==> config.mk <==
export PLATFORM = asap7
export DESIGN_NAME = dm_port_arbiter_flat
export DESIGN_NICKNAME = d
export VERILOG_FILES = /design/src/rtl/dm_port_if.sv /design/src/rtl/dm_port_arbiter.sv /design/src/flat_wrapper.sv
export SDC_FILE = /design/constraint.sdc
export NUM_CORES = 1
export LEC_CHECK = 0
export BUFFER_PORTS_ARGS = -buffer_cell BUFx2_ASAP7_75t_R
export CAP_MARGIN = 20
export CELL_PAD_IN_SITES_DETAIL_PLACEMENT = 1
export CELL_PAD_IN_SITES_GLOBAL_PLACEMENT = 1
export CORE_MARGIN = 2
export CORE_UTILIZATION = 29
export CORNER = TC
export CTS_BUF_LIST = BUFx16f_ASAP7_75t_R
export DETAILED_ROUTE_END_ITERATION = 7
export PLACE_DENSITY_LB_ADDON = 0.1
export SYNTH_ARGS = -nofsm -noshare
export SYNTH_HDL_FRONTEND = slang
export SYNTH_SLANG_ARGS = --single-unit
==> constraint.sdc <==
# times in ps, capacitances in fF
create_clock -name clk -period 240 [get_ports clk]
set_input_delay 60 -clock clk [delete_from_list [all_inputs] [get_ports clk]]
set_output_delay 60 -clock clk [all_outputs]
set_load 1 [all_outputs]
==> src/rtl/dm_port_if.sv <==
// Data-memory port bundle shared by the core, the host and the arbiter.
// The arbiter takes the slave modport. The core/host/memory side takes the master modport.
interface dm_port_if #(
  parameter int DMA_SIZE = 17,
  parameter int DMD_SIZE = 16
);
  logic                ps_dm_cslt;
  logic                ps_dm_wrb;
  logic [DMA_SIZE-1:0] dg_dm_add;
  logic [DMD_SIZE-1:0] bc_dt;
  logic                hst_req;
  logic                hst_wrb;
  logic [DMA_SIZE-1:0] hst_add;
  logic [DMD_SIZE-1:0] hst_wdt;
  logic [DMD_SIZE-1:0] dm_arb_rdt;
  logic                arb_dm_cslt;
  logic                arb_dm_wrb;
  logic [DMA_SIZE-1:0] arb_dm_add;
  logic [DMD_SIZE-1:0] arb_dm_wdt;
  logic                arb_ps_stall;
  logic                hst_ack;
  logic [DMD_SIZE-1:0] hst_rdt;

  modport slave (
    input  ps_dm_cslt, ps_dm_wrb, dg_dm_add, bc_dt,
    input  hst_req, hst_wrb, hst_add, hst_wdt, dm_arb_rdt,
    output arb_dm_cslt, arb_dm_wrb, arb_dm_add, arb_dm_wdt,
    output arb_ps_stall, hst_ack, hst_rdt
  );

  modport master (
    output ps_dm_cslt, ps_dm_wrb, dg_dm_add, bc_dt,
    output hst_req, hst_wrb, hst_add, hst_wdt, dm_arb_rdt,
    input  arb_dm_cslt, arb_dm_wrb, arb_dm_add, arb_dm_wdt,
    input  arb_ps_stall, hst_ack, hst_rdt
  );
endinterface

==> src/rtl/dm_port_arbiter.sv <==
// Shares one data-memory port between the core (default owner) and a host.
// The host steals a single cycle, and only when the core is idle or has starved it long enough.
module dm_port_arbiter #(
  parameter int DMA_SIZE   = 17,
  parameter int DMD_SIZE   = 16,
  parameter int STARVE_MAX = 8
) (
  input  logic     clk,
  input  logic     rst,
  dm_port_if.slave bus
);

  typedef enum logic [1:0] {
    CORE       = 2'd0,
    HOST_ISSUE = 2'd1,
    HOST_DONE  = 2'd2
  } state_t;

  localparam int                CNT_W       = (STARVE_MAX > 1) ? $clog2(STARVE_MAX) : 1;
  localparam logic [CNT_W-1:0]  CNT_ZERO    = {CNT_W{1'b0}};
  localparam logic [CNT_W-1:0]  STARVE_LAST = CNT_W'(STARVE_MAX - 1);
  localparam logic [DMA_SIZE-1:0] ADD_ZERO  = {DMA_SIZE{1'b0}};
  localparam logic [DMD_SIZE-1:0] DATA_ZERO = {DMD_SIZE{1'b0}};

  state_t              state_r, state_s;
  logic [CNT_W-1:0]    starve_cnt_r, starve_cnt_s;
  logic                host_wr_prev_r;
  logic                hst_wrb_r;
  logic [DMD_SIZE-1:0] hst_wdt_r;

  logic                dm_cslt_s;
  logic                dm_wrb_s;
  logic [DMA_SIZE-1:0] dm_add_s;
  logic [DMD_SIZE-1:0] dm_wdt_s;
  logic                stall_s;
  logic                ack_s;
  logic [DMD_SIZE-1:0] rdt_s;

  // Next state and starvation count; the count reaching its limit forces the host in
  always_comb begin
    state_s      = state_r;
    starve_cnt_s = starve_cnt_r;
    case (state_r)
      CORE: begin
        if (!bus.hst_req) begin
          starve_cnt_s = CNT_ZERO;
        end else if (!bus.ps_dm_cslt || (starve_cnt_r == STARVE_LAST)) begin
          state_s      = HOST_ISSUE;
          starve_cnt_s = CNT_ZERO;
        end else begin
          starve_cnt_s = starve_cnt_r + CNT_W'(1);
        end
      end
      HOST_ISSUE: state_s = HOST_DONE;
      HOST_DONE:  state_s = CORE;
      default: begin
        state_s      = CORE;
        starve_cnt_s = CNT_ZERO;
      end
    endcase
  end

  // State, starvation count, captured host op and previous-cycle write owner
  always_ff @(posedge clk or posedge rst) begin
    if (rst) begin
      state_r        <= CORE;
      starve_cnt_r   <= CNT_ZERO;
      host_wr_prev_r <= 1'b0;
      hst_wrb_r      <= 1'b0;
      hst_wdt_r      <= DATA_ZERO;
    end else begin
      state_r        <= state_s;
      starve_cnt_r   <= starve_cnt_s;
      host_wr_prev_r <= (state_r == HOST_ISSUE) && bus.hst_wrb;
      if (state_r == HOST_ISSUE) begin
        hst_wrb_r <= bus.hst_wrb;
        hst_wdt_r <= bus.hst_wdt;
      end
    end
  end

  // Port steering; write data trails the issue by one cycle, so it follows last cycle's owner
  always_comb begin
    dm_cslt_s = 1'b0;
    dm_wrb_s  = 1'b0;
    dm_add_s  = ADD_ZERO;
    dm_wdt_s  = DATA_ZERO;
    stall_s   = 1'b0;
    ack_s     = 1'b0;
    rdt_s     = DATA_ZERO;
    if (rst) begin
      dm_cslt_s = 1'b0;
    end else begin
      dm_cslt_s = bus.ps_dm_cslt;
      dm_wrb_s  = bus.ps_dm_wrb;
      dm_add_s  = bus.dg_dm_add;
      if (host_wr_prev_r) begin
        dm_wdt_s = hst_wdt_r;
      end else begin
        dm_wdt_s = bus.bc_dt;
      end
      case (state_r)
        CORE: stall_s = 1'b0;
        HOST_ISSUE: begin
          dm_cslt_s = 1'b1;
          dm_wrb_s  = bus.hst_wrb;
          dm_add_s  = bus.hst_add;
          stall_s   = 1'b1;
        end
        HOST_DONE: begin
          ack_s = 1'b1;
          if (hst_wrb_r) begin
            rdt_s = DATA_ZERO;
          end else begin
            rdt_s = bus.dm_arb_rdt;
          end
        end
        default: stall_s = 1'b0;
      endcase
    end
  end

  assign bus.arb_dm_cslt  = dm_cslt_s;
  assign bus.arb_dm_wrb   = dm_wrb_s;
  assign bus.arb_dm_add   = dm_add_s;
  assign bus.arb_dm_wdt   = dm_wdt_s;
  assign bus.arb_ps_stall = stall_s;
  assign bus.hst_ack      = ack_s;
  assign bus.hst_rdt      = rdt_s;

endmodule

==> src/flat_wrapper.sv <==
// flat-port wrapper written by rule: the top's interface ports become plain ports
module dm_port_arbiter_flat 
#(
  parameter int DMA_SIZE   = 17,
  parameter int DMD_SIZE   = 16,
  parameter int STARVE_MAX = 8
)
  (clk, rst, bus_ps_dm_cslt, bus_ps_dm_wrb, bus_dg_dm_add, bus_bc_dt, bus_hst_req, bus_hst_wrb, bus_hst_add, bus_hst_wdt, bus_dm_arb_rdt, bus_arb_dm_cslt, bus_arb_dm_wrb, bus_arb_dm_add, bus_arb_dm_wdt, bus_arb_ps_stall, bus_hst_ack, bus_hst_rdt);
  dm_port_if #(.DMA_SIZE(DMA_SIZE), .DMD_SIZE(DMD_SIZE)) bus_i ();
  input  logic clk;
  input  logic rst;
  input wire logic [$bits(bus_i.ps_dm_cslt)-1:0] bus_ps_dm_cslt;
  input wire logic [$bits(bus_i.ps_dm_wrb)-1:0] bus_ps_dm_wrb;
  input wire logic [$bits(bus_i.dg_dm_add)-1:0] bus_dg_dm_add;
  input wire logic [$bits(bus_i.bc_dt)-1:0] bus_bc_dt;
  input wire logic [$bits(bus_i.hst_req)-1:0] bus_hst_req;
  input wire logic [$bits(bus_i.hst_wrb)-1:0] bus_hst_wrb;
  input wire logic [$bits(bus_i.hst_add)-1:0] bus_hst_add;
  input wire logic [$bits(bus_i.hst_wdt)-1:0] bus_hst_wdt;
  input wire logic [$bits(bus_i.dm_arb_rdt)-1:0] bus_dm_arb_rdt;
  output wire logic [$bits(bus_i.arb_dm_cslt)-1:0] bus_arb_dm_cslt;
  output wire logic [$bits(bus_i.arb_dm_wrb)-1:0] bus_arb_dm_wrb;
  output wire logic [$bits(bus_i.arb_dm_add)-1:0] bus_arb_dm_add;
  output wire logic [$bits(bus_i.arb_dm_wdt)-1:0] bus_arb_dm_wdt;
  output wire logic [$bits(bus_i.arb_ps_stall)-1:0] bus_arb_ps_stall;
  output wire logic [$bits(bus_i.hst_ack)-1:0] bus_hst_ack;
  output wire logic [$bits(bus_i.hst_rdt)-1:0] bus_hst_rdt;
  assign bus_i.ps_dm_cslt = bus_ps_dm_cslt;
  assign bus_i.ps_dm_wrb = bus_ps_dm_wrb;
  assign bus_i.dg_dm_add = bus_dg_dm_add;
  assign bus_i.bc_dt = bus_bc_dt;
  assign bus_i.hst_req = bus_hst_req;
  assign bus_i.hst_wrb = bus_hst_wrb;
  assign bus_i.hst_add = bus_hst_add;
  assign bus_i.hst_wdt = bus_hst_wdt;
  assign bus_i.dm_arb_rdt = bus_dm_arb_rdt;
  assign bus_arb_dm_cslt = bus_i.arb_dm_cslt;
  assign bus_arb_dm_wrb = bus_i.arb_dm_wrb;
  assign bus_arb_dm_add = bus_i.arb_dm_add;
  assign bus_arb_dm_wdt = bus_i.arb_dm_wdt;
  assign bus_arb_ps_stall = bus_i.arb_ps_stall;
  assign bus_hst_ack = bus_i.hst_ack;
  assign bus_hst_rdt = bus_i.hst_rdt;
  dm_port_arbiter #(.DMA_SIZE(DMA_SIZE), .DMD_SIZE(DMD_SIZE), .STARVE_MAX(STARVE_MAX)) u_core (.clk(clk), .rst(rst), .bus(bus_i));
endmodule
==> flow_summary.yaml, run 1 <==
sta:
  tightest_slew_ps: 62.4
  setup_viol: 53
  whs_ps: 45.7
  min_period_ps: 288
  hold_violations: 0
  drv_slew: 0
  post-route-period-util_pct: 120
  skew_ps: 2.33
  max-slew-margin-rel_pct: 80.5
  setup_ws_ps: -47.5
  fin_tns_setup_ps: -2064
  rsz0062_at_grt: "true"
  fmax_mhz: 3480
setup_path:
  crit_path_top_delay_cell: "DFFASRHQNx1"
  cpPeakStageDelay_ps: 70
  crit_path_end_kind: "primary output"
  path_depth: 5
  cp.buffers_inverters: 3
  cpLargestDelayFamily: "flip-flops"
  cp-start-kind: "register"
  path_cells: "INVx4 -> AND4x2 -> BUFx4f -> AND2x4 -> BUFx6f"
  r2r_cells: 6
  timing.setup.critical_path_class: "reg2out"
  worstPathArrival_ps: 228
  cp.required_ps: 180
  path_max_fanout: 5
route:
  vias: 2803
  drc: 0
  wl_m3_um: 434
  drtIter0Drc: 46
  avgViaCountPerCell: 5.95
  wire_per_inst_um: 2.16
  first_pass_iters: 2
  wl_m4_um: 136
  ant_nets: 0
  wl_m2_um: 318
  finalWirelength_um: 1020
global_routing:
  grt_max_degree: 37
  grt_pass1_wl_um: 1490
  grt_usage_pct: 5.99
  grt_pass1_vias: 2816
  grt_overflow: 0
clocking:
  cts_buffer_depth: 2
  cts_max_level: 1
  cts_tree: "built"
  clockRootBuffer: "BUFx16f"
  postCtsHoldBufs: 0
  cts_buffers: 3
  clk_latency_ps: 37
  clk_pin_slew_ps: 11
  cts.sinks: 23
floorplan:
  row_count: 36
  num_io_pins: 141
  die_y_um: 13.9
  core_um2: 95.5
  initial_utilization_pct: 29.7
  die-area_um2: 193
  die_w_um: 13.9
cells_and_area:
  seq_area_um2: 8.72
  syn_to_final_growth_pct: 60.0
  nets: 488
  fill_cells: 718
  drive_gt1_share_pct: 67.4
  mostFrequentLayoutCell: "BUFx2"
  multi_input_area_um2: 16.3
  mostFrequentLayoutCells: "BUFx2, OA21x2, BUFx3"
  fin_cells: 471
  diodes: 0
  post-route-util_pct: 47.5
power_and_ir_drop:
  power_uw: 431
  p_leak_uw: 0.0469
  power.density_nw_per_um2: 9500
  ir_worst_vdd_v: 0.00368
yosys:
  syn_avg_cell_area_um2: 0.125
  synth_seq_area_share_pct: 30.7
  synth_area_um2: 28.4
  ys_warn_count: 1
  synth_cell_types: 25
  synthCells: 227
  ys_ff_latch: 23
place:
  post-place-cells: 459
  port_buffers: 140
  dp_hpwl_um: 798
  gp_congestion: 0.538
hold_path:
  hold_class: "in2reg"
  whs_path_depth: 2
outcome:
  violations: "negative setup slack"
  status: "finished, violations left"
flow_run:
  maxCapViolations: 0
cell usage after synthesis, drive strengths merged:
cell type  count  share of area (%)
AND2          17                7.5
AND3          23                7.5
AND4           4                1.5
AO21           1               0.31
AOI22          1               0.51
BUF           23                8.8
DFFASRHQN     23                 31
INV           23                3.8
NAND2         18                5.5
NAND3          1               0.57
NOR2           1               0.31
OA21          54                 19
OA211         17                7.0
OR3           19                5.9
TIEHI          1               0.15
XNOR2          1               0.57
cell type report:
class | instances | area share (%)
Sequential cell | 23 | 19.2
Inverter | 23 | 2.44
Clock inverter | 1 | 0.0964
Clock buffer | 3 | 2.12
Tie cell | 23 | 2.22
Tap cell | 72 | 4.63
Timing Repair Buffer | 169 | 33.3
Multi-Input combinational cell | 157 | 36.0
sequential cells by signal (all words and copies together), names as in the netlist:
name / count
u_core.state_r: 2
u_core.hst_wdt_r: 16
u_core.host_wr_prev_r: 1
u_core.starve_cnt_r: 3
u_core.hst_wrb_r: 1
power breakdown:
part           switching [uW]  internal, uW
clock network            42.1          87.4
registers                16.0           125
logic                    63.6          97.5
total                     122           309
cell families (layout without fill, tap and decap cells):
kind of cell,after synthesis,in the layout,synth area share [%]
AOI/OAI and AO/OA,73,73,27.2
buffers and inverters,46,196,12.5
xor gates and xnor gates,1,1,0.565
other,1,23,0.154
DFF,23,23,30.7
and+or+nand+nor,83,83,28.8
worst paths after layout:
kind                                                    startpoint                                 end  slack, ps
worst max-delay path                 u_core.state_r[1]$_DFFE_PP0P_                     bus_hst_rdt[11]        -48
worst min-delay path                                   bus_hst_req       u_core.state_r[0]$_DFFE_PP0P_         46
worst max register to register       u_core.state_r[1]$_DFFE_PP0P_  u_core.starve_cnt_r[1]$_DFFE_PP0N_          9
worst min register to register  u_core.starve_cnt_r[2]$_DFFE_PP0N_  u_core.starve_cnt_r[2]$_DFFE_PP0N_         60
max in group asynchronous                                      rst     u_core.host_wr_prev_r$_DFF_PP0_        166
min in group asynchronous                                      rst  u_core.starve_cnt_r[2]$_DFFE_PP0N_         48
metal layers:
metal | track usage (%) | vias to the layer above | share of wire, %
M1 | - | 1096 | -
M2 | 10.0 | 1404 | 31
M3 | 10.9 | 194 | 43
M4 | 4.37 | 107 | 13
M5 | 4.68 | 2 | 13
M6 | 0 | 0 | 0
M7 | 0 | - | 0
metrics by stage:
| stage | setup WS (ps) | cell area (um^2) |
|---|---|---|
| floorplan | 0.132 | 29.3 |
| global placement | -10.7 | 41.4 |
| finish | -47.5 | 45.4 |
| CTS | -48.7 | 44.2 |
| detailed placement | -11.9 | 41.4 |
| global route | -52.7 | 45.4 |
repair_timing:
item                       in CTS  in global routing
cloned                          3                  3
setup endpoints to repair      53                 53
pin swaps                      19                 24
gates resized for setup        65                 25
setup buffers                   0                  2
Note: power is estimated with default switching activity, not from simulation.
==> run 2, diff against run 1 <==
--- a/config.mk
+++ b/config.mk
@@ -7,14 +7,12 @@
 export LEC_CHECK = 0
 export BUFFER_PORTS_ARGS = -buffer_cell BUFx2_ASAP7_75t_R
 export CAP_MARGIN = 20
-export CELL_PAD_IN_SITES_DETAIL_PLACEMENT = 1
-export CELL_PAD_IN_SITES_GLOBAL_PLACEMENT = 1
 export CORE_MARGIN = 2
-export CORE_UTILIZATION = 29
+export CORE_UTILIZATION = 41
 export CORNER = TC
 export CTS_BUF_LIST = BUFx16f_ASAP7_75t_R
 export DETAILED_ROUTE_END_ITERATION = 7
-export PLACE_DENSITY_LB_ADDON = 0.1
+export PLACE_DENSITY = 0.79
 export SYNTH_ARGS = -nofsm -noshare
 export SYNTH_HDL_FRONTEND = slang
 export SYNTH_SLANG_ARGS = --single-unit
==> run 2 against run 1 <==
The run still ends with negative setup slack unresolved. Clock power hardly changed. Utilization is 18 points higher. Cell area is 3.6% lower. Die area is 21% lower. Setup slack worse by 6.2 ps. Power is 2.7% lower. Critical path type unchanged. Largest power group unchanged.
==> flow_summary.yaml, run 2 (same netlist as run 1, synthesis figures left out) <==
floorplan:
  num_io_pins: 141
  row_count: 30
  die_y_um: 12.3
  die_w_um: 12.3
  core_um2: 66.9
  die-area_um2: 152
  initial_utilization_pct: 42.4
route:
  avgViaCountPerCell: 6.12
  wire_per_inst_um: 2.00
  ant_nets: 0
  drc: 0
  first_pass_iters: 2
  finalWirelength_um: 892
  drtIter0Drc: 76
  vias: 2728
clocking:
  clk_pin_slew_ps: 11
  cts.sinks: 23
  cts_buffers: 3
  cts_max_level: 1
  cts_buffer_depth: 2
  postCtsHoldBufs: 0
  clk_latency_ps: 36
  clockRootBuffer: "BUFx16f"
  cts_tree: "built"
cells_and_area:
  seq_area_um2: 8.72
  regMostFlops: "u_core.hst_wdt_r"
  nets: 475
  drive_gt1_share_pct: 65.8
  mostFrequentLayoutCell: "BUFx2"
  largest_reg_flops: 16
  mostFrequentLayoutCells: "BUFx2, OA21x2, BUFx6f"
  syn_to_final_growth_pct: 54.2
  fin_area_um2: 43.7
  multi_input_area_um2: 16.4
  fill_cells: 351
  diodes: 0
  reg_top3: "u_core.hst_wdt_r x16, u_core.starve_cnt_r x3, u_core.state_r x2"
sta:
  skew_ps: 1.76
  min_period_ps: 294
  fmax_mhz: 3400
  rsz0062_at_grt: "true"
  max-slew-margin-rel_pct: 79.0
  setup_viol: 53
  hold_violations: 0
  drv_slew: 0
  tightest_slew_ps: 67.1
  post-route-period-util_pct: 122
  setup_ws_ps: -53.7
setup_path:
  cp.buffers_inverters: 3
  crit_path_top_delay_cell: "DFFASRHQNx1"
  cpLargestDelayFamily: "flip-flops"
  cp.required_ps: 180
  crit_path_end_kind: "primary output"
  worstPathArrival_ps: 234
  cpPeakStageDelay_ps: 71
  timing.setup.critical_path_class: "reg2out"
  cp-start-kind: "register"
  path_cells: "INVx4 -> BUFx12f -> OA21x2 -> OA21x2 -> BUFx2"
  path_max_fanout: 37
  cpMostUsedCell: "OA21x2"
outcome:
  status: "finished, violations left"
  violations: "negative setup slack"
power_and_ir_drop:
  power.density_nw_per_um2: 9590
  intPower_uw: 303
  p_clk_share_pct: 30.3
  p_switching_uw: 117
  p_leak_uw: 0.0445
  pwr-share-comb_pct: 36.3
  power_frac_seq_pct: 33.4
  ir_worst_vdd_v: 0.00578
  sw_frac_of_total_pct: 27.8
place:
  post-place-ws_ps: -13.6
  port_buffers: 140
  gp_congestion: 0.577
  dp_hpwl_um: 723
  placed_area_um2: 40.5
global_routing:
  grt_pass1_vias: 2639
  grt_max_degree: 46
  grt_overflow: 0
  grt_pass1_wl_um: 1310
  grt_usage_pct: 6.67
flow_run:
  maxCapViolations: 0
hold_path:
  hold_class: "in2reg"
## run 2: changes by cell type in the layout (fill, tap and decap cells not counted), sizes merged
cell,before,now
BUF,172,159
## run 2: power by group through the flow
stage / clock [uW] / sequential (uW) / combinational (uW)
after floorplan: 0 / 140 / 100
after global placement: 0 / 142 / 143
after detailed placement: 0 / 142 / 145
after CTS: 127 / 141 / 151
after global routing: 131 / 142 / 159
final: 127 / 140 / 152
## run 2: through the flow
step | std cells | hold slack (ps) | TNS, ps | power [uW] | util [%]
5_1_grt | 446 | 44.9 | -2456 | 432 | 65.4
3_3_place_gp | 439 | 60.3 | -367 | 285 | 60.5
2_1_floorplan | 249 | 57.3 | 0 | 240 | -
3_5_place_dp | 439 | 62.0 | -495 | 287 | 60.5
6_report | 446 | 45.9 | -2167 | 420 | 65.4
4_1_cts | 446 | 45.5 | -2046 | 419 | 64.5
## run 2: final timing paths
check	startpoint	to	slack (ps)	cells after the start
max reg2reg	u_core.state_r[0]$_DFFE_PP0P_	u_core.hst_wdt_r[15]$_DFFE_PP0P_	14	5
min reg2reg	u_core.starve_cnt_r[2]$_DFFE_PP0N_	u_core.starve_cnt_r[2]$_DFFE_PP0N_	61	1
min	bus_hst_req	u_core.state_r[0]$_DFFE_PP0P_	46	2
max	u_core.state_r[1]$_DFFE_PP0P_	bus_arb_dm_add[0]	-54	5
max in group asynchronous	rst	u_core.hst_wdt_r[0]$_DFFE_PP0P_	118	4
min in group asynchronous	rst	u_core.hst_wrb_r$_DFFE_PP0P_	48	3
## run 2: final cells by class
type                            instances  share of cell area, %
Multi-Input combinational cell        157                   37.5
Timing Repair Buffer                  156                   31.5
Sequential cell                        23                   19.9
Tap cell                               60                   4.00
Inverter                               23                   2.50
Tie cell                               23                   2.30
Clock buffer                            3                   2.20
Clock inverter                          1                  0.100
## run 2: worst register-to-register path, stage by stage (launching register included)
cell and delay, ps:
DFFASRHQNx1 74, INVx2 23, BUFx6f 25, AND2x4 20, BUFx3 32, OA21x2 34
## run 2: metal layers
| layer | wire (um) | part of all wire, % | track usage [%] |
|---|---|---|---|
| M2 | 259 | 29 | 11.3 |
| M3 | 369 | 41 | 12.4 |
| M4 | 158 | 18 | 5.02 |
| M5 | 105 | 12 | 4.45 |
| M6 | 0 | 0 | 0 |
| M7 | 0 | 0 | 0 |
## run 2: what timing repair did
action / in CTS / in global routing
gates resized for setup: 56 / 10
pin swaps: 30 / 7
cloned: 3 / 0
setup endpoints to repair: 53 / 53
setup buffers: 1 / 0
